File: src/rtl/uart_pkg.sv
// uart_pkg: shared UART sizing constants and helpers
package uart_pkg;
   localparam int UART_TX_FIFO_DEPTH = 16;
   localparam int UART_DATA_WIDTH    = 8;
   function automatic int ptr_w(input int depth);
      return $clog2(depth);
   endfunction
endpackage

File: src/rtl/uart_sync_fifo_mem.sv
// uart_sync_fifo_mem: FIFO storage array with one write port and a combinational read port
module uart_sync_fifo_mem
   import uart_pkg::*;
#(
   parameter int DEPTH      = UART_TX_FIFO_DEPTH,
   parameter int DATA_WIDTH = UART_DATA_WIDTH
) (
   input  logic                      pclk,
   input  logic                      we,
   input  logic [ptr_w(DEPTH)-1:0]   waddr,
   input  logic [DATA_WIDTH-1:0]     wdata,
   input  logic [ptr_w(DEPTH)-1:0]   raddr,
   output logic [DATA_WIDTH-1:0]     rdata
);
   logic [DATA_WIDTH-1:0] mem_q [DEPTH];
   always_ff @(posedge pclk) begin
      if (we) mem_q[waddr] <= wdata;
   end
   assign rdata = mem_q[raddr];
endmodule

File: src/rtl/uart_tx_fifo.sv
// uart_tx_fifo: THR/TX FIFO ahead of uart_transmitter, producing THRE, TEMT and THRE-interrupt events
module uart_tx_fifo
   import uart_pkg::*;
#(
   parameter int DEPTH      = UART_TX_FIFO_DEPTH,
   parameter int DATA_WIDTH = UART_DATA_WIDTH
) (
   input  logic                    pclk,
   input  logic                    presetn,
   input  logic                    utrst,
   input  logic                    fifo_en,
   input  logic                    thr_wr,
   input  logic [DATA_WIDTH-1:0]   thr_wdata,
   input  logic                    tsr_load,
   input  logic                    shift_cnt_eq,
   output logic [DATA_WIDTH-1:0]   tx_data,
   output logic                    thre,
   output logic                    temt,
   output logic                    thre_evt,
   output logic                    tx_ovf,
   output logic [ptr_w(DEPTH):0]   tx_level
);
   localparam int AW = ptr_w(DEPTH);
   localparam int LW = AW + 1;
   logic [AW-1:0] wr_ptr_q, wr_ptr_d, rd_ptr_q, rd_ptr_d;
   logic [LW-1:0] count_q, count_d, cap;
   logic fifo_en_q, tsr_busy_q, tsr_busy_d, thre_evt_q, thre_evt_d, tx_ovf_q, tx_ovf_d;
   logic empty, full, clr, pop, wr_ok;
   logic [DATA_WIDTH-1:0] rdata;
   uart_sync_fifo_mem #(.DEPTH(DEPTH), .DATA_WIDTH(DATA_WIDTH)) u_mem (
      .pclk(pclk), .we(wr_ok), .waddr(wr_ptr_q), .wdata(thr_wdata), .raddr(rd_ptr_q), .rdata(rdata)
   );
   // A mode change flushes the queue exactly like an FCR TX reset.
   always_comb begin
      cap        = fifo_en_q ? LW'(DEPTH) : LW'(1);
      empty      = count_q == '0;
      full       = count_q == cap;
      clr        = utrst | (fifo_en ^ fifo_en_q);
      pop        = tsr_load & ~empty & ~clr;
      wr_ok      = thr_wr & (~full | tsr_load) & ~clr;
      wr_ptr_d   = clr ? '0 : wr_ptr_q + AW'(wr_ok);
      rd_ptr_d   = clr ? '0 : rd_ptr_q + AW'(pop);
      count_d    = clr ? '0 : count_q + LW'(wr_ok) - LW'(pop);
      tsr_busy_d = (tsr_load & ~empty) | (tsr_busy_q & ~(shift_cnt_eq & ~tsr_load));
      thre_evt_d = pop & ~wr_ok & (count_q == LW'(1));
      tx_ovf_d   = thr_wr & full & ~tsr_load & ~clr;
   end
   always_ff @(posedge pclk or negedge presetn) begin
      if (!presetn) begin
         wr_ptr_q   <= '0;
         rd_ptr_q   <= '0;
         count_q    <= '0;
         fifo_en_q  <= 1'b0;
         tsr_busy_q <= 1'b0;
         thre_evt_q <= 1'b0;
         tx_ovf_q   <= 1'b0;
      end else begin
         wr_ptr_q   <= wr_ptr_d;
         rd_ptr_q   <= rd_ptr_d;
         count_q    <= count_d;
         fifo_en_q  <= fifo_en;
         tsr_busy_q <= tsr_busy_d;
         thre_evt_q <= thre_evt_d;
         tx_ovf_q   <= tx_ovf_d;
      end
   end
   assign tx_data  = empty ? '0 : rdata;
   assign thre     = empty;
   assign temt     = empty & ~tsr_busy_q;
   assign thre_evt = thre_evt_q;
   assign tx_ovf   = tx_ovf_q;
   assign tx_level = count_q;
endmodule

File: config.mk
export PLATFORM = asap7
export DESIGN_NAME = uart_tx_fifo
export DESIGN_NICKNAME = d
export VERILOG_FILES = /design/src/rtl/uart_pkg.sv /design/src/rtl/uart_sync_fifo_mem.sv /design/src/rtl/uart_tx_fifo.sv
export SDC_FILE = /design/constraint.sdc
export NUM_CORES = 1
export LEC_CHECK = 0
export BUFFER_PORTS_ARGS = -buffer_cell BUFx2_ASAP7_75t_R
export CORE_UTILIZATION = 28
export CORNER = BC
export CTS_CLUSTER_DIAMETER = 25
export DETAILED_ROUTE_END_ITERATION = 8
export PLACE_DENSITY = 0.46
export SLEW_MARGIN = 20
export SYNTH_ARGS = -nofsm -noshare
export SYNTH_HDL_FRONTEND = slang
export SYNTH_SLANG_ARGS = --single-unit
File: constraint.sdc
# times in ps, capacitances in fF
create_clock -name pclk -period 370 [get_ports pclk]
set_input_delay 18.5 -clock pclk [delete_from_list [all_inputs] [get_ports pclk]]
set_output_delay 18.5 -clock pclk [all_outputs]
set_load 2 [all_outputs]
File: asap7_excerpts/config.mk
# Excerpt of asap7/config.mk
# A value set with ?= is a default, which the design's own settings replace.
export DONT_USE_CELLS          = *x1p*_ASAP7* *xp*_ASAP7*
export DONT_USE_CELLS          += SDF* ICG*
export IO_PLACER_H             ?= M4
export IO_PLACER_V             ?= M5
export MIN_ROUTING_LAYER       ?= M2
export MIN_CLK_ROUTING_LAYER   ?= M4
export MAX_ROUTING_LAYER       ?= M7
File: asap7_excerpts/tech.lef
# Excerpt of asap7/lef/asap7_tech_1x_201209.lef
LAYER M1
  TYPE ROUTING ;
  DIRECTION VERTICAL ;
  PITCH 0.036 ;
  WIDTH 0.018 ;
END M1
LAYER M2
  TYPE ROUTING ;
  DIRECTION HORIZONTAL ;
  WIDTH 0.018 ;
  PITCH 0.045 0.036 ;
END M2
LAYER M3
  TYPE ROUTING ;
  DIRECTION VERTICAL ;
  PITCH 0.036 ;
  WIDTH 0.018 ;
END M3
LAYER M4
  TYPE ROUTING ;
  DIRECTION HORIZONTAL ;
  PITCH 0.048 ;
  WIDTH 0.024 ;
END M4
LAYER M5
  TYPE ROUTING ;
  DIRECTION VERTICAL ;
  PITCH 0.048 ;
  WIDTH 0.024 ;
END M5
LAYER M6
  TYPE ROUTING ;
  DIRECTION HORIZONTAL ;
  PITCH 0.064 ;
  WIDTH 0.032 ;
END M6
LAYER M7
  TYPE ROUTING ;
  DIRECTION VERTICAL ;
  PITCH 0.064 ;
  WIDTH 0.032 ;
  TYPE ROUTING ;
  DIRECTION VERTICAL ;
END M7
# Excerpt of asap7/lef/asap7sc7p5t_28_R_1x_220121a.lef
SITE asap7sc7p5t
  CLASS CORE ;
  SIZE 0.054 BY 0.270 ;
END asap7sc7p5t
File: asap7_excerpts/setRC.tcl
# Excerpt of asap7/setRC.tcl
# Resistance in kohm and capacitance in fF, per um of wire. Final timing uses extracted values instead.
set_layer_rc -layer M2 -resistance 4.62311E-02 -capacitance 1.84542E-01
set_layer_rc -layer M3 -resistance 3.63251E-02 -capacitance 1.53955E-01
set_layer_rc -layer M4 -resistance 2.03083E-02 -capacitance 1.89434E-01
set_layer_rc -layer M5 -resistance 1.93005E-02 -capacitance 1.71593E-01
set_layer_rc -layer M6 -resistance 1.18619E-02 -capacitance 1.76146E-01
set_layer_rc -layer M7 -resistance 1.25311E-02 -capacitance 1.47030E-01
set_wire_rc -signal -resistance 3.23151E-02 -capacitance 1.73323E-01
set_wire_rc -clock -resistance 5.13971E-02 -capacitance 1.44549E-01
File: asap7_excerpts/cells.lib
/* Excerpt of the cell library that the flow read, with its values unchanged. Cells: for some kinds
   of gate, the type with the most instances after synthesis of run 1. It also covers part of the
   worst setup path after layout of run 1. Delay tables are given for some arcs of that path, cut to
   the rows and columns near its slews and loads. Of an arc's conditions, only those that set its
   delay on the path are kept. Units and nominal conditions, the same in each file, are given once.
   Other cells, attributes and tables are omitted. */
/* asap7/lib/NLDM/asap7sc7p5t_AO_RVT_FF_nldm_211120.lib.gz */
library (asap7sc7p5t_AO_RVT_FF_nldm_211120) {
  delay_model : table_lookup;
  capacitive_load_unit (1,ff);
  leakage_power_unit : "1pW";
  time_unit : "1ps";
  voltage_unit : "1V";
  nom_temperature : 0;
  nom_voltage : 0.77;
  operating_conditions (PVT_0P77V_0C) {
    process : 1;
    temperature : 0;
    voltage : 0.77;
  }
  cell (AO21x1_ASAP7_75t_R) {
    area : 0.08748;
    leakage_power () {
      value : 82.0151;
    }
    pin (Y) {
      direction : output;
      function : "(A1 * A2) + (B)";
    }
    pin (A1) {
      direction : input;
      capacitance : 0.620008;
    }
    pin (A2) {
      direction : input;
      capacitance : 0.634173;
    }
    pin (B) {
      direction : input;
      capacitance : 0.634463;
    }
  }
}
/* asap7/lib/NLDM/asap7sc7p5t_INVBUF_RVT_FF_nldm_220122.lib.gz */
library (asap7sc7p5t_INVBUF_RVT_FF_nldm_211120) {
  lu_table_template (delay_template_7x7_x1) {
    variable_1 : input_net_transition;
    variable_2 : total_output_net_capacitance;
  }
  cell (BUFx2_ASAP7_75t_R) {
    area : 0.0729;
    pin (Y) {
      direction : output;
      function : "A";
      timing () {
        related_pin : "A";
        timing_sense : positive_unate;
        timing_type : combinational;
        cell_fall (delay_template_7x7_x1) {
          index_1 ("10, 20");
          index_2 ("1.44, 2.88");
          values ( \
            "15.033, 17.2451", \
            "18.1586, 20.3794" \
          );
        }
      }
    }
    pin (A) {
      direction : input;
      capacitance : 0.577042;
    }
  }
  cell (BUFx6f_ASAP7_75t_R) {
    area : 0.1458;
    pin (Y) {
      direction : output;
      function : "A";
      timing () {
        related_pin : "A";
        timing_sense : positive_unate;
        timing_type : combinational;
        cell_rise (delay_template_7x7_x1) {
          index_1 ("40, 80, 160");
          index_2 ("11.52, 23.04, 46.08");
          values ( \
            "23.5191, 28.9429, 39.4394", \
            "28.2278, 33.6601, 44.03", \
            "34.1025, 39.6278, 50.11" \
          );
        }
      }
    }
    pin (A) {
      direction : input;
      capacitance : 1.33316;
    }
  }
  cell (INVx1_ASAP7_75t_R) {
    area : 0.04374;
    leakage_power () {
      value : 32.6162;
    }
    pin (Y) {
      direction : output;
      function : "!A";
    }
    pin (A) {
      direction : input;
      capacitance : 0.683716;
    }
  }
}
/* asap7/lib/NLDM/asap7sc7p5t_OA_RVT_FF_nldm_211120.lib.gz */
library (asap7sc7p5t_OA_RVT_FF_nldm_211120) {
  lu_table_template (delay_template_7x7_x1) {
    variable_1 : input_net_transition;
    variable_2 : total_output_net_capacitance;
  }
  cell (OA211x2_ASAP7_75t_R) {
    area : 0.11664;
    pin (Y) {
      direction : output;
      function : "(A1 * B * C) + (A2 * B * C)";
      timing () {
        related_pin : "B";
        timing_sense : positive_unate;
        timing_type : combinational;
        when : "(A1 * A2 * C)";
        cell_fall (delay_template_7x7_x1) {
          index_1 ("10, 20");
          index_2 ("1.44, 2.88, 5.76");
          values ( \
            "27.1545, 30.0301, 34.6137", \
            "30.2822, 33.1619, 37.7473" \
          );
        }
      }
    }
    pin (A1) {
      direction : input;
      capacitance : 0.541166;
    }
    pin (A2) {
      direction : input;
      capacitance : 0.570419;
    }
    pin (B) {
      direction : input;
      capacitance : 0.437017;
    }
    pin (C) {
      direction : input;
      capacitance : 0.447261;
    }
  }
  cell (OA33x2_ASAP7_75t_R) {
    area : 0.1458;
    pin (Y) {
      direction : output;
      function : "(A1 * B1) + (A1 * B2) + (A1 * B3) + (A2 * B1) + (A2 * B2) + (A2 * B3) + (A3 * B1) + (A3 * B2) + (A3 * B3)";
      timing () {
        related_pin : "A3";
        timing_sense : positive_unate;
        timing_type : combinational;
        when : "(!A1 * !A2 * B1 * B2 * B3)";
        cell_fall (delay_template_7x7_x1) {
          index_1 ("5, 10, 20, 40");
          index_2 ("1.44, 2.88, 5.76");
          values ( \
            "28.3322, 31.3823, 36.2283", \
            "29.5233, 32.5743, 37.414", \
            "32.1521, 35.2002, 40.0482", \
            "38.1755, 41.2352, 46.0857" \
          );
        }
      }
    }
    pin (A1) {
      direction : input;
      capacitance : 0.578531;
    }
    pin (A2) {
      direction : input;
      capacitance : 0.549407;
    }
    pin (A3) {
      direction : input;
      capacitance : 0.613542;
    }
    pin (B1) {
      direction : input;
      capacitance : 0.612837;
    }
    pin (B2) {
      direction : input;
      capacitance : 0.593412;
    }
    pin (B3) {
      direction : input;
      capacitance : 0.648884;
    }
  }
}
/* asap7/lib/NLDM/asap7sc7p5t_SIMPLE_RVT_FF_nldm_211120.lib.gz */
library (asap7sc7p5t_SIMPLE_RVT_FF_nldm_250407) {
  lu_table_template (delay_template_7x7) {
    variable_1 : input_net_transition;
    variable_2 : total_output_net_capacitance;
  }
  cell (AND3x1_ASAP7_75t_R) {
    area : 0.08748;
    pin (Y) {
      direction : output;
      function : "(A * B * C)";
      timing () {
        related_pin : "B";
        timing_sense : positive_unate;
        timing_type : combinational;
        cell_fall (delay_template_7x7) {
          index_1 ("10, 20, 40");
          index_2 ("0.72, 1.44, 2.88, 5.76");
          values ( \
            "12.4947, 14.4225, 17.9346, 24.6822", \
            "15.1641, 17.1399, 20.6945, 27.4595", \
            "18.8253, 20.8739, 24.4796, 31.3095" \
          );
        }
      }
    }
    pin (A) {
      direction : input;
      capacitance : 0.653322;
    }
    pin (B) {
      direction : input;
      capacitance : 0.612447;
    }
    pin (C) {
      direction : input;
      capacitance : 0.645417;
    }
  }
  cell (AND4x1_ASAP7_75t_R) {
    area : 0.10206;
    cell_leakage_power : 60.849;
    leakage_power () {
      value : 60.849;
    }
    pin (Y) {
      direction : output;
      function : "(A * B * C * D)";
    }
    pin (A) {
      direction : input;
      capacitance : 0.65759;
    }
    pin (B) {
      direction : input;
      capacitance : 0.613859;
    }
    pin (C) {
      direction : input;
      capacitance : 0.612111;
    }
    pin (D) {
      direction : input;
      capacitance : 0.630056;
    }
  }
  cell (NAND2x1_ASAP7_75t_R) {
    area : 0.08748;
    cell_leakage_power : 73.0228;
    leakage_power () {
      value : 73.0228;
    }
    pin (Y) {
      direction : output;
      function : "(!A) + (!B)";
      timing () {
        related_pin : "B";
        timing_sense : negative_unate;
        timing_type : combinational;
        cell_fall (delay_template_7x7) {
          index_1 ("40, 80");
          index_2 ("0.72, 1.44, 2.88");
          values ( \
            "9.01385, 12.2779, 17.3905", \
            "10.4924, 14.7092, 21.5665" \
          );
        }
      }
    }
    pin (A) {
      direction : input;
      capacitance : 1.07898;
    }
    pin (B) {
      direction : input;
      capacitance : 1.08055;
    }
  }
}
/* asap7/lib/NLDM/asap7sc7p5t_SEQ_RVT_FF_nldm_220123.lib */
library (asap7sc7p5t_SEQ_RVT_FF_nldm_220123) {
  lu_table_template (delay_template_7x7) {
    variable_1 : input_net_transition;
    variable_2 : total_output_net_capacitance;
  }
  cell (DFFASRHQNx1_ASAP7_75t_R) {
    area : 0.37908;
    pin (QN) {
      direction : output;
      function : "IQN";
      timing () {
        related_pin : "CLK";
        timing_sense : non_unate;
        timing_type : rising_edge;
        cell_rise (delay_template_7x7) {
          index_1 ("10, 20");
          index_2 ("11.52, 23.04");
          values ( \
            "74.0094, 104.727", \
            "76.7139, 107.432" \
          );
        }
      }
    }
    pin (CLK) {
      direction : input;
      capacitance : 0.503152;
    }
    pin (D) {
      direction : input;
      capacitance : 0.623429;
    }
    pin (RESETN) {
      direction : input;
      capacitance : 0.802909;
    }
    pin (SETN) {
      direction : input;
      capacitance : 1.16446;
    }
    ff (IQN,IQNN) {
      clear : "!SETN";
      clocked_on : "CLK";
      next_state : "!D";
      preset : "!RESETN";
    }
  }
  cell (DFFHQNx1_ASAP7_75t_R) {
    area : 0.2916;
    leakage_power () {
      value : 150.698;
    }
    pin (QN) {
      direction : output;
      function : "IQN";
    }
    pin (CLK) {
      direction : input;
      capacitance : 0.52201;
    }
    pin (D) {
      direction : input;
      capacitance : 0.62135;
    }
    ff (IQN,IQNN) {
      clocked_on : "CLK";
      next_state : "!D";
    }
  }
}
# Cells and area after synthesis of run 1, for the excerpt's cell types
# synth_cell_usage
lib_cell,count,total_area_um2
AND4x1,131,13.370
DFFHQNx1,128,37.325
INVx1,127,5.555
AO21x1,72,6.299
NAND2x1,68,5.949
BUFx2,66,4.811
OA211x2,64,7.465
AND3x1,27,2.362
DFFASRHQNx1,17,6.444
OA33x2,16,2.333
BUFx6f,3,0.437
other types (30),150,19.668
all cells,869,112.018

# Slew, load and delay along the final worst setup path of run 1
# Loads are pin plus wire capacitance. Wire resistance can move a delay away from a plain table lookup.
# layout_path_start
path_type,reg2out
launch_clock_arrival_ps,63.2
# layout_arcs
lib_cell,pins,edges,input_wire_delay_ps,input_transition_ps,load_fF,arc_delay_ps,t_out_ps
DFFASRHQNx1,CLK -> QN,rise -> rise,0.0,12.5,18.21,90.5,153.7
BUFx6f,A -> Y,rise -> rise,4.5,122.1,32.28,36.4,194.5
NAND2x1,B -> Y,rise -> fall,10.2,51.3,0.97,10.6,215.3
OA211x2,B -> Y,fall -> fall,0.2,14.9,1.63,29.0,244.5
OA33x2,A3 -> Y,fall -> fall,0.4,12.6,1.25,29.8,274.6
AND3x1,B -> Y,fall -> fall,0.2,11.6,2.12,16.3,291.1
BUFx2,A -> Y,fall -> fall,0.6,14.5,2.23,17.5,309.2
# layout_path_end
arrival_ps,309.5
t_required_ps,351.5
path_slack_ps,42.0

==> impl_metrics.csv, run 1 <==
group,metric,value,unit
worst_hold_path,hold_path_end,"tsr_busy_q",
floorplan,fp-row-count,73,
floorplan,dieArea,484,um^2
worst_hold_path,worstHoldPathCells,6,
status,status,"finished, final reports clean",
timing,relSlewSlack,0.502,
timing,rsz0062_at_grt,"no",
clock_network,htree_num_levels,4,
layout,syn_to_final_growth,9.49,%
power_and_ir_drop,vdd_drop_max,4.45,mV
floorplan,die_w,22.0,um
floorplan,die_h,22.0,um
synthesis,syn-cell-area,112,um^2
timing,hold_viol_final,0,
drt,drc,0,
synthesis,synth_area_leaders,"DFFHQNx1, AND4x1, OA211x2",
synthesis,syn_avg_cell_area,0.129,um^2
worst_setup_path,r2r_end,"tx_level[4]",
clock_network,cts.sinks,145,
layout,final_nets,920,
worst_setup_path,crit_type,"reg2out",
timing,finalCriticalPeriod,328,ps
drt,vias_per_cell,7.57,
timing,fin_crit_sh,0.886,
grt,grt_usage,0.0717,
drt,wl_per_cell,2.70,um
placement,gp_congestion,0.564,
worst_setup_path,crit_start,"rd_ptr_q[1]",
worst_setup_path,worstSetupEndpointType,"output pin",
layout,drive_above_1_share,0.317,
synthesis,synth_cell_types,41,
worst_setup_path,ff2ff_setup_slack,72,ps
placement,io_buffers,31,
clock_network,root_buffer,"BUFx4",
placement,post-dp-hpwl,1820,um
synthesis,yosysWarnings,1,
clock_network,clkLatencyLatePin,64,ps
clock_network,cts_setup_buffers,0,
synthesis,synthFlopType,"DFFHQNx1",
clock_network,cts_tree,"built",
drt,initialDrtViolationCount,174,
synthesis,syn_inst,869,
job,drv_cap,0,
layout,fill_cells,1820,
worst_setup_path,cp.required,352,ps
timing,fin_worst_skew,3.70,ps
placement,placedCellCount,997,
worst_setup_path,crit_path_max_incr_delay,90,ps
timing,setup_tns,0,ps
drt,vias,8048,
synthesis,ys_async_sr_fraction,0.117,
worst_setup_path,worst-path-buf-inv,2,
worst_setup_path,path_cells,"BUFx6f -> NAND2x1 -> OA211x2 -> OA33x2 -> AND3x1 -> BUFx2",
drt,totalWireLength,2870,um
worst_setup_path,crit_fanout,32,
floorplan,core-area,393,um^2
worst_setup_path,r2r.worst_path.cells,11,
timing,max_freq,3050,MHz
synthesis,yosysTopAreaCell,"DFFHQNx1",
worst_hold_path,worstHoldPathType,"in2reg",
floorplan,start_util,0.285,
floorplan,ios,32,
timing,finalSetupViolCount,0,
worst_setup_path,r2r_start,"tx_level[1]",
grt,grt_start_max_net_pins,50,
worst_setup_path,path_delay_family,"flip-flops",
grt,overflow,0,
clock_network,clk_pin_slew,13,ps
power_and_ir_drop,cellPowerDensity,11500,nW/um^2
worst_setup_path,crit_path_start_kind,"flop",
worst_setup_path,crit_slowest_cell,"DFFASRHQNx1",
worst_hold_path,hold_path.startpoint,"shift_cnt_eq",
worst_setup_path,critPathArrivalTime,309,ps
drt,wl_m3,1300,um
synthesis,yosysTopAreaCellShare,0.333,
synthesis,yosysSeqAreaShare,0.391,
drt,wl_m2,1340,um
power_and_ir_drop,p_leak,0.0823,uW
timing,worst_pin_slew,160,ps
clock_network,cts_buffers,17,
drt,dr.pass1.iters,4,
drt,ant_nets,0,
grt,grt_pass1_wl,4200,um
timing,slew_violations,0,
grt,grt_pass1_vias,6959,
drt,route.m4.wl,193,um
layout,antenna_cells,0,
clock_network,cts.path.max_buffers,2,
synthesis,synth_seq_cells,145,
layout,layout.cells.non_filler,1063,
power by group:
group,total [uW],internal (uW),switching (uW)
registers,599,586,12.3
logic,125,55.0,69.6
clock network,682,422,260
total,1400,1060,342
metal layers:
layer | share of wire | global-route usage
M2 | 0.47 | 0.191
M3 | 0.45 | 0.129
M4 | 0.067 | 0.0180
M5 | 0.012 | 0.0131
M6 | 0 | 0
M7 | 0 | 0
stage by stage:
stage	worst slack (ps)	total power (uW)	area, um^2	util	hold WS, ps
finish	42.0	1400	123	0.312	5.73
CTS	41.7	1410	123	0.312	1.90
detailed placement	73.8	732	114	0.291	21.7
global placement	72.6	732	114	0.291	21.6
floorplan	81.3	709	113	-	1.60
global route	30.7	1440	123	0.312	3.55
layout make-up:
| type | instances | area [um^2] | area share |
|---|---|---|---|
| tie cells | 17 | 0.744 | 0.00606 |
| multi-input cells | 512 | 55.6 | 0.454 |
| clock buffers | 24 | 5.34 | 0.0435 |
| inverters | 131 | 5.83 | 0.0476 |
| clock inverters | 8 | 0.685 | 0.00559 |
| repair buffers | 80 | 6.40 | 0.0522 |
| flip-flops and latches | 145 | 43.8 | 0.357 |
| well taps | 146 | 4.26 | 0.0347 |
sequential cells by signal, indices dropped and copies added, names as in the netlist:
register / cells
tx_ovf: 1
u_mem.mem_q: 128
tx_level: 5
tsr_busy_q: 1
rd_ptr_q: 4
thre_evt: 1
wr_ptr_q: 4
fifo_en_q: 1
worst max path at each step:
stage                        to  slack (ps)  cells past startpoint
finish               tx_data[2]          42                      6
CTS                  tx_data[2]          42                      6
detailed placement  tx_level[4]          74                     10
global route         tx_data[2]          31                      6
floorplan           tx_level[4]          81                     13
global placement    tx_level[4]          73                     10
cells in the mapped netlist, types with 2 or more instances:
master and number:
BUFx2 66, OR2x2 2, OR4x1 2, AND2x2 18
AO21x1 72, NOR2x1 3, OAI21x1 3, OR3x1 6
AND3x1 27, BUFx6f 3, DFFHQNx1 128, XNOR2x2 6
INVx1 127, AND4x1 131, BUFx3 7, OR5x1 2
DFFASRHQNx1 17, NAND2x1 68, OA211x2 64, AOI21x1 21
BUFx12f 3, INVx2 2, OA21x2 3, NAND3x2 16
AO31x2 2, AO21x2 40, OA33x2 16
worst register-to-register path, delay by kind of cell, from the launching register on:
kind | cells | stage delay [ps]
compound gates | 2 | 28
xor+xnor | 1 | 21
fa+ha+maj | 1 | 28
buf+inv | 1 | 15
flops | 1 | 56
simple gates | 6 | 135
repair_timing:
item                      4_1_cts  5_1_grt
hold endpoints to repair       78        0
resized for setup               0        0
hold buffers                   34        0
kinds of logic (layout without fill, tap and decap cells):
logic type,Yosys count,count (layout),synth area share
AOI/OAI and AO/OA,223,223,0.215
other,1,17,0.000390
buffers and inverters,211,243,0.112
DFF,145,145,0.391
adders and majority gates,1,1,0.00182
and+or+nand+nor,280,280,0.268
xor gates and xnor gates,8,8,0.0116
cell usage in the layout, fill, tap and decap left out, types with 3 or more instances in the layout:
master,netlist,routed
AND4x1,131,131
DFFHQNx1,128,128
INVx1,127,127
AO21x1,72,71
NAND2x1,68,68
BUFx2,66,66
OA211x2,64,64
AO21x2,40,41
AND3x1,27,27
AOI21x1,21,21
AND2x2,18,18
DFFASRHQNx1,17,17
TIEHIx1,1,17
OA33x2,16,16
NAND3x2,16,16
BUFx10,0,16
BUFx3,7,9
INVx3,1,6
XNOR2x2,6,6
OR3x1,6,6
BUFx6f,3,6
OA21x2,3,3
OAI21x1,3,3
NOR2x1,3,3
BUFx24,0,3
(Power assumes the default switching activity.)
==> run 2: changes to the inputs <==
Settings changed: ABC_AREA from default to 1.
==> impl_metrics.csv, run 2 <==
group,metric,value,unit
status,status,"finished, final reports clean",
grt,grt_pass1_vias,6960,
clock_network,htree_num_levels,4,
timing,setup_tns,0,ps
worst_setup_path,cp.required,352,ps
clock_network,cts_tree,"built",
layout,syn_to_final_growth,10.1,%
clock_network,post_cts_resized,0,
worst_setup_path,crit_path_max_incr_delay,45,ps
timing,fin_worst_skew,3.68,ps
drt,initialDrtViolationCount,126,
synthesis,syn_inst,861,
drt,totalWireLength,2960,um
drt,vias,7935,
grt,grt_usage,0.0746,
layout,fill_cells,1791,
timing,finalSetupViolCount,0,
synthesis,synth_cell_types,29,
layout,seq_area,43.8,um^2
floorplan,die_h,22.0,um
timing,hold_viol_final,0,
floorplan,fp-row-count,73,
drt,wl_m3,1380,um
drt,drc,0,
power_and_ir_drop,p_sw_frac,0.235,
worst_setup_path,critPathArrivalTime,314,ps
drt,wl_m2,1380,um
layout,antenna_cells,0,
timing,worst_pin_slew,189,ps
floorplan,ios,32,
synthesis,yosysMostFrequentCell,"OA21x2",
drt,ant_nets,0,
floorplan,dieArea,482,um^2
power_and_ir_drop,switchingPower,333,uW
layout,largest-register,"u_mem.mem_q",
layout,final_nets,924,
power_and_ir_drop,cellPowerDensity,11500,nW/um^2
synthesis,synth_seq_cells,145,
timing,holdWs,4.61,ps
drt,route.m4.wl,159,um
clock_network,clkLatencyLatePin,63,ps
placement,post-dp-hpwl,1760,um
floorplan,start_util,0.284,
job,drv_cap,0,
grt,overflow,0,
worst_setup_path,crit_type,"reg2out",
timing,slew_violations,0,
layout,layout.cells.most_common_list,"OA21x2, DFFHQNx1, NAND2x1, AO21x1, NOR2x1",
timing,finalCriticalPeriod,332,ps
power_and_ir_drop,pwr-share-comb,0.096,
clock_network,cts_buffers,17,
synthesis,yosysSeqAreaShare,0.392,
synthesis,synth_area_leaders,"DFFHQNx1, OA21x2, NAND2x1",
power_and_ir_drop,vdd_drop_max,4.40,mV
worst_setup_path,crit_path_start_kind,"flop",
worst_setup_path,path_cells,"BUFx3 -> OA21x2 -> OAI21x1 -> NAND2x1 -> AO21x1 -> AOI21x1 -> BUFx2",
timing,rsz0062_at_grt,"no",
synthesis,yosysTopAreaCell,"DFFHQNx1",
floorplan,core-area,393,um^2
power_and_ir_drop,p_leak,0.0824,uW
placement,gp_congestion,0.543,
layout,multi_input_area,60.0,um^2
layout,drive_above_1_share,0.379,
synthesis,synthFlopType,"DFFHQNx1",
grt,grt_start_max_net_pins,65,
power_and_ir_drop,power.share.clock,0.480,
clock_network,clk_pin_slew,12,ps
clock_network,cts_setup_buffers,0,
worst_setup_path,crit_fanout,64,
floorplan,die_w,22.0,um
drt,vias_per_cell,7.45,
power_and_ir_drop,p_int,1080,uW
timing,max_freq,3010,MHz
synthesis,yosysTopAreaCellShare,0.334,
synthesis,syn_avg_cell_area,0.130,um^2
timing,fin_crit_sh,0.898,
placement,io_buffers,31,
drt,dr.pass1.iters,3,
layout,final_common_cell,"OA21x2",
drt,wl_per_cell,2.78,um
synthesis,yosysWarnings,1,
clock_network,cts.sinks,145,
power_and_ir_drop,seqPwrFrac,0.423,
timing,relSlewSlack,0.411,
synthesis,netlist_top_cells_count,"OA21x2, DFFHQNx1, NAND2x1",
layout,largest_reg_flops,128,
clock_network,cts.path.max_buffers,2,
worst_setup_path,worstSetupEndpointType,"output pin",
clock_network,root_buffer,"BUFx4",
worst_hold_path,worstHoldPathType,"in2reg",
worst_setup_path,crit_slowest_cell,"DFFASRHQNx1",
synthesis,syn-cell-area,112,um^2
synthesis,ys_async_sr_fraction,0.117,
grt,grt_pass1_wl,4330,um
-- run 2: cell type report --
cell class | count | share of cell area
Inverter | 39 | 0.0146
Clock buffer | 25 | 0.0450
Multi-Input combinational cell | 604 | 0.488
Tap cell | 146 | 0.0347
Tie cell | 17 | 0.00605
Sequential cell | 145 | 0.356
Clock inverter | 5 | 0.00320
Timing Repair Buffer | 84 | 0.0521
-- run 2: path summary, 6_finish.rpt --
kind                                         from                 to  slack [ps]  cells past startpoint
worst max-delay path                  rd_ptr_q[0]         tx_data[3]          38                      7
worst min register to register  u_mem.mem_q[7][2]  u_mem.mem_q[7][2]          45                      2
max in group asynchronous                 presetn        wr_ptr_q[1]         344                      5
min in group asynchronous                 presetn          fifo_en_q           8                      5
worst max register to register        tx_level[2]  u_mem.mem_q[0][3]          75                      7
worst min-delay path                      fifo_en          fifo_en_q           5                      5
-- run 2: per-stage QoR --
step                area [um^2]  setup slack [ps]  instances  power [uW]  utilization
global placement            114              83.0        997         745        0.291
CTS                         123              47.9       1065        1430        0.313
detailed placement          114              82.5        997         745        0.291
global route                123              27.8       1065        1450        0.313
floorplan                   112               102        877         722            -
finish                      123              37.6       1065        1420        0.313
-- run 2: metal layers --
layer,track usage,up-vias,share of wire
M2,0.189,4561,0.47
M7,0,-,0
M4,0.0172,39,0.054
M5,0.0157,0,0.014
M3,0.141,315,0.47
M1,-,3020,-
M6,0,0,0
-- run 2: kinds of logic after synthesis --
family	Yosys count	synth area share
AOI/OAI and AO/OA	320	0.289
and+or+nand+nor	281	0.243
DFF	145	0.392
buffers and inverters	111	0.0703
xor gates and xnor gates	2	0.00287
adders and majority gates	1	0.00183
other	1	0.000392
-- run 2: critical path, delay by kind of cell (launching register included) --
kind                   cells  cell delay (ps)
AO/OA/AOI/OAI              4               89
AND/OR/NAND/NOR            1                8
flip-flops                 1               45
buffers and inverters      2               56
-- run 2: power groups by stage --
stage	clock network [uW]	logic [uW]	registers, uW
finish	680	136	600
global route	705	143	600
CTS	688	137	600
detailed placement	0	127	618
global placement	0	126	619
floorplan	0	107	616
-- run 2: what timing repair did --
action	in CTS	in global routing
endpoints found under the hold margin	88	0
hold buffers	38	0
endpoints found under the setup margin	0	0
==> run 3: changes to the inputs <==
Settings changed: RECOVER_POWER from default to 25.
==> impl_metrics.csv, run 3 (same netlist as run 2, synthesis figures left out) <==
group,metric,value,unit
layout,syn_to_final_growth,9.69,%
worst_setup_path,r2r_end,"u_mem.mem_q[9][2]",
drt,vias_per_cell,7.47,
clock_network,cts_setup_buffers,0,
layout,layout.cells.non_filler,1065,
timing,slew_violations,0,
worst_setup_path,crit_path_start_kind,"flop",
layout,fill_cells,1793,
placement,io_buffers,31,
placement,placedCellCount,997,
worst_setup_path,crit_type,"reg2out",
layout,antenna_cells,0,
worst_setup_path,crit_fanout,64,
worst_setup_path,endpoint,"tx_data[3]",
timing,setup_tns,0,ps
worst_hold_path,hold_path.startpoint,"fifo_en",
power_and_ir_drop,totalPowerFinal,1420,uW
layout,final_nets,924,
timing,finalSetupViolCount,0,
worst_setup_path,cp.required,352,ps
timing,hold_viol_final,0,
drt,wl_per_cell,2.78,um
drt,dr.pass1.iters,3,
timing,finalCriticalPeriod,334,ps
job,drv_cap,0,
worst_setup_path,r2r.worst_path.cells,9,
worst_hold_path,worstHoldPathType,"in2reg",
clock_network,root_buffer,"BUFx4",
timing,holdWs,4.77,ps
timing,max_freq,2990,MHz
placement,post-dp-hpwl,1760,um
worst_setup_path,r2r_start,"tx_level[4]",
clock_network,cts_hold_buffers,38,
grt,grt_pass1_wl,4330,um
floorplan,die_w,22.0,um
timing,fin_worst_skew,3.64,ps
floorplan,dieArea,482,um^2
floorplan,core-area,393,um^2
clock_network,cts.path.max_buffers,2,
worst_setup_path,worstSetupEndpointType,"output pin",
power_and_ir_drop,p_leak,0.0820,uW
timing,worst_pin_slew,192,ps
worst_setup_path,crit_start,"rd_ptr_q[0]",
clock_network,post_cts_resized,0,
layout,drive_above_1_share,0.371,
drt,vias,7954,
clock_network,clkLatencyLatePin,63,ps
drt,ant_nets,0,
floorplan,die_h,22.0,um
worst_setup_path,critPathArrivalTime,316,ps
clock_network,cts_buffers,17,
timing,fin_crit_sh,0.904,
layout,largest_reg_flops,128,
drt,initialDrtViolationCount,144,
floorplan,fp-row-count,73,
floorplan,start_util,0.284,
power_and_ir_drop,cellPowerDensity,11600,nW/um^2
timing,relSlewSlack,0.399,
drt,drc,0,
grt,grt_usage,0.0746,
timing,rsz0062_at_grt,"no",
floorplan,ios,32,
power_and_ir_drop,vdd_drop_max,4.40,mV
placement,placed_area,114,um^2
layout,final_common_cell,"OA21x2",
grt,grt_pass1_vias,6960,
layout,final_cell_area,122,um^2
clock_network,htree_num_levels,4,
worst_setup_path,ff2ff_setup_slack,70,ps
layout,largest-register,"u_mem.mem_q",
placement,gp_congestion,0.543,
clock_network,cts_tree,"built",
layout,layout.cells.most_common_list,"OA21x2, DFFHQNx1, NAND2x1, AO21x1, NOR2x1",
grt,grt_start_max_net_pins,65,
clock_network,clk_pin_slew,12,ps
clock_network,cts.sinks,145,
drt,totalWireLength,2960,um
status,status,"finished, final reports clean",
grt,overflow,0,
-- run 3: changes by cell type in the layout (fill, tap and decap cells not counted) --
cell and change:
NAND2x1 +4, NAND2x2 -4, NOR2x1 +3, NOR2x2 -3
-- run 3: cell type report --
cell class / instances / area (um^2) / share of cell area
Inverter: 39 / 1.79 / 0.0146
Tap cell: 146 / 4.26 / 0.0348
Timing Repair Buffer: 84 / 6.40 / 0.0523
Clock inverter: 5 / 0.394 / 0.00322
Sequential cell: 145 / 43.8 / 0.358
Clock buffer: 25 / 5.53 / 0.0451
Multi-Input combinational cell: 604 / 59.5 / 0.486
Tie cell: 17 / 0.744 / 0.00607
-- run 3: where the power goes --
| part | internal, uW | leakage [uW] | switching [uW] |
|---|---|---|---|
| clock | 431 | 0.00563 | 250 |
| sequential | 588 | 0.0178 | 12.0 |
| combinational | 64.3 | 0.0586 | 71.7 |
-- run 3: metrics by stage --
stage               worst slack, ps   util
floorplan                       102      -
global route                   27.8  0.312
CTS                            47.9  0.313
detailed placement             82.5  0.291
finish                         35.6  0.312
global placement               83.0  0.291
-- run 3: worst max-delay path: stages (launching register included) --
cell         delay [ps]
DFFASRHQNx1          45
BUFx3                36
OA21x2               44
OAI21x1              13
NAND2x1               8
AO21x1               22
AOI21x1              11
BUFx2                21
-- run 3: worst min-delay path by stage --
stage                     end  slack, ps  depth (start not counted)
detailed placement  fifo_en_q         24                          1
finish              fifo_en_q          5                          5
CTS                 fifo_en_q          2                          5
global route        fifo_en_q          3                          5
global placement    fifo_en_q         23                          1
floorplan           fifo_en_q          2                          0
-- run 3: per-layer routing --
metal | GRT usage | routed length (um) | up-vias
M5 | 0.0157 | 41 | 0
M2 | 0.189 | 1380 | 4575
M6 | 0 | 0 | 0
M1 | - | - | 3020
M4 | 0.0172 | 160 | 39
M7 | 0 | 0 | -
M3 | 0.141 | 1380 | 320
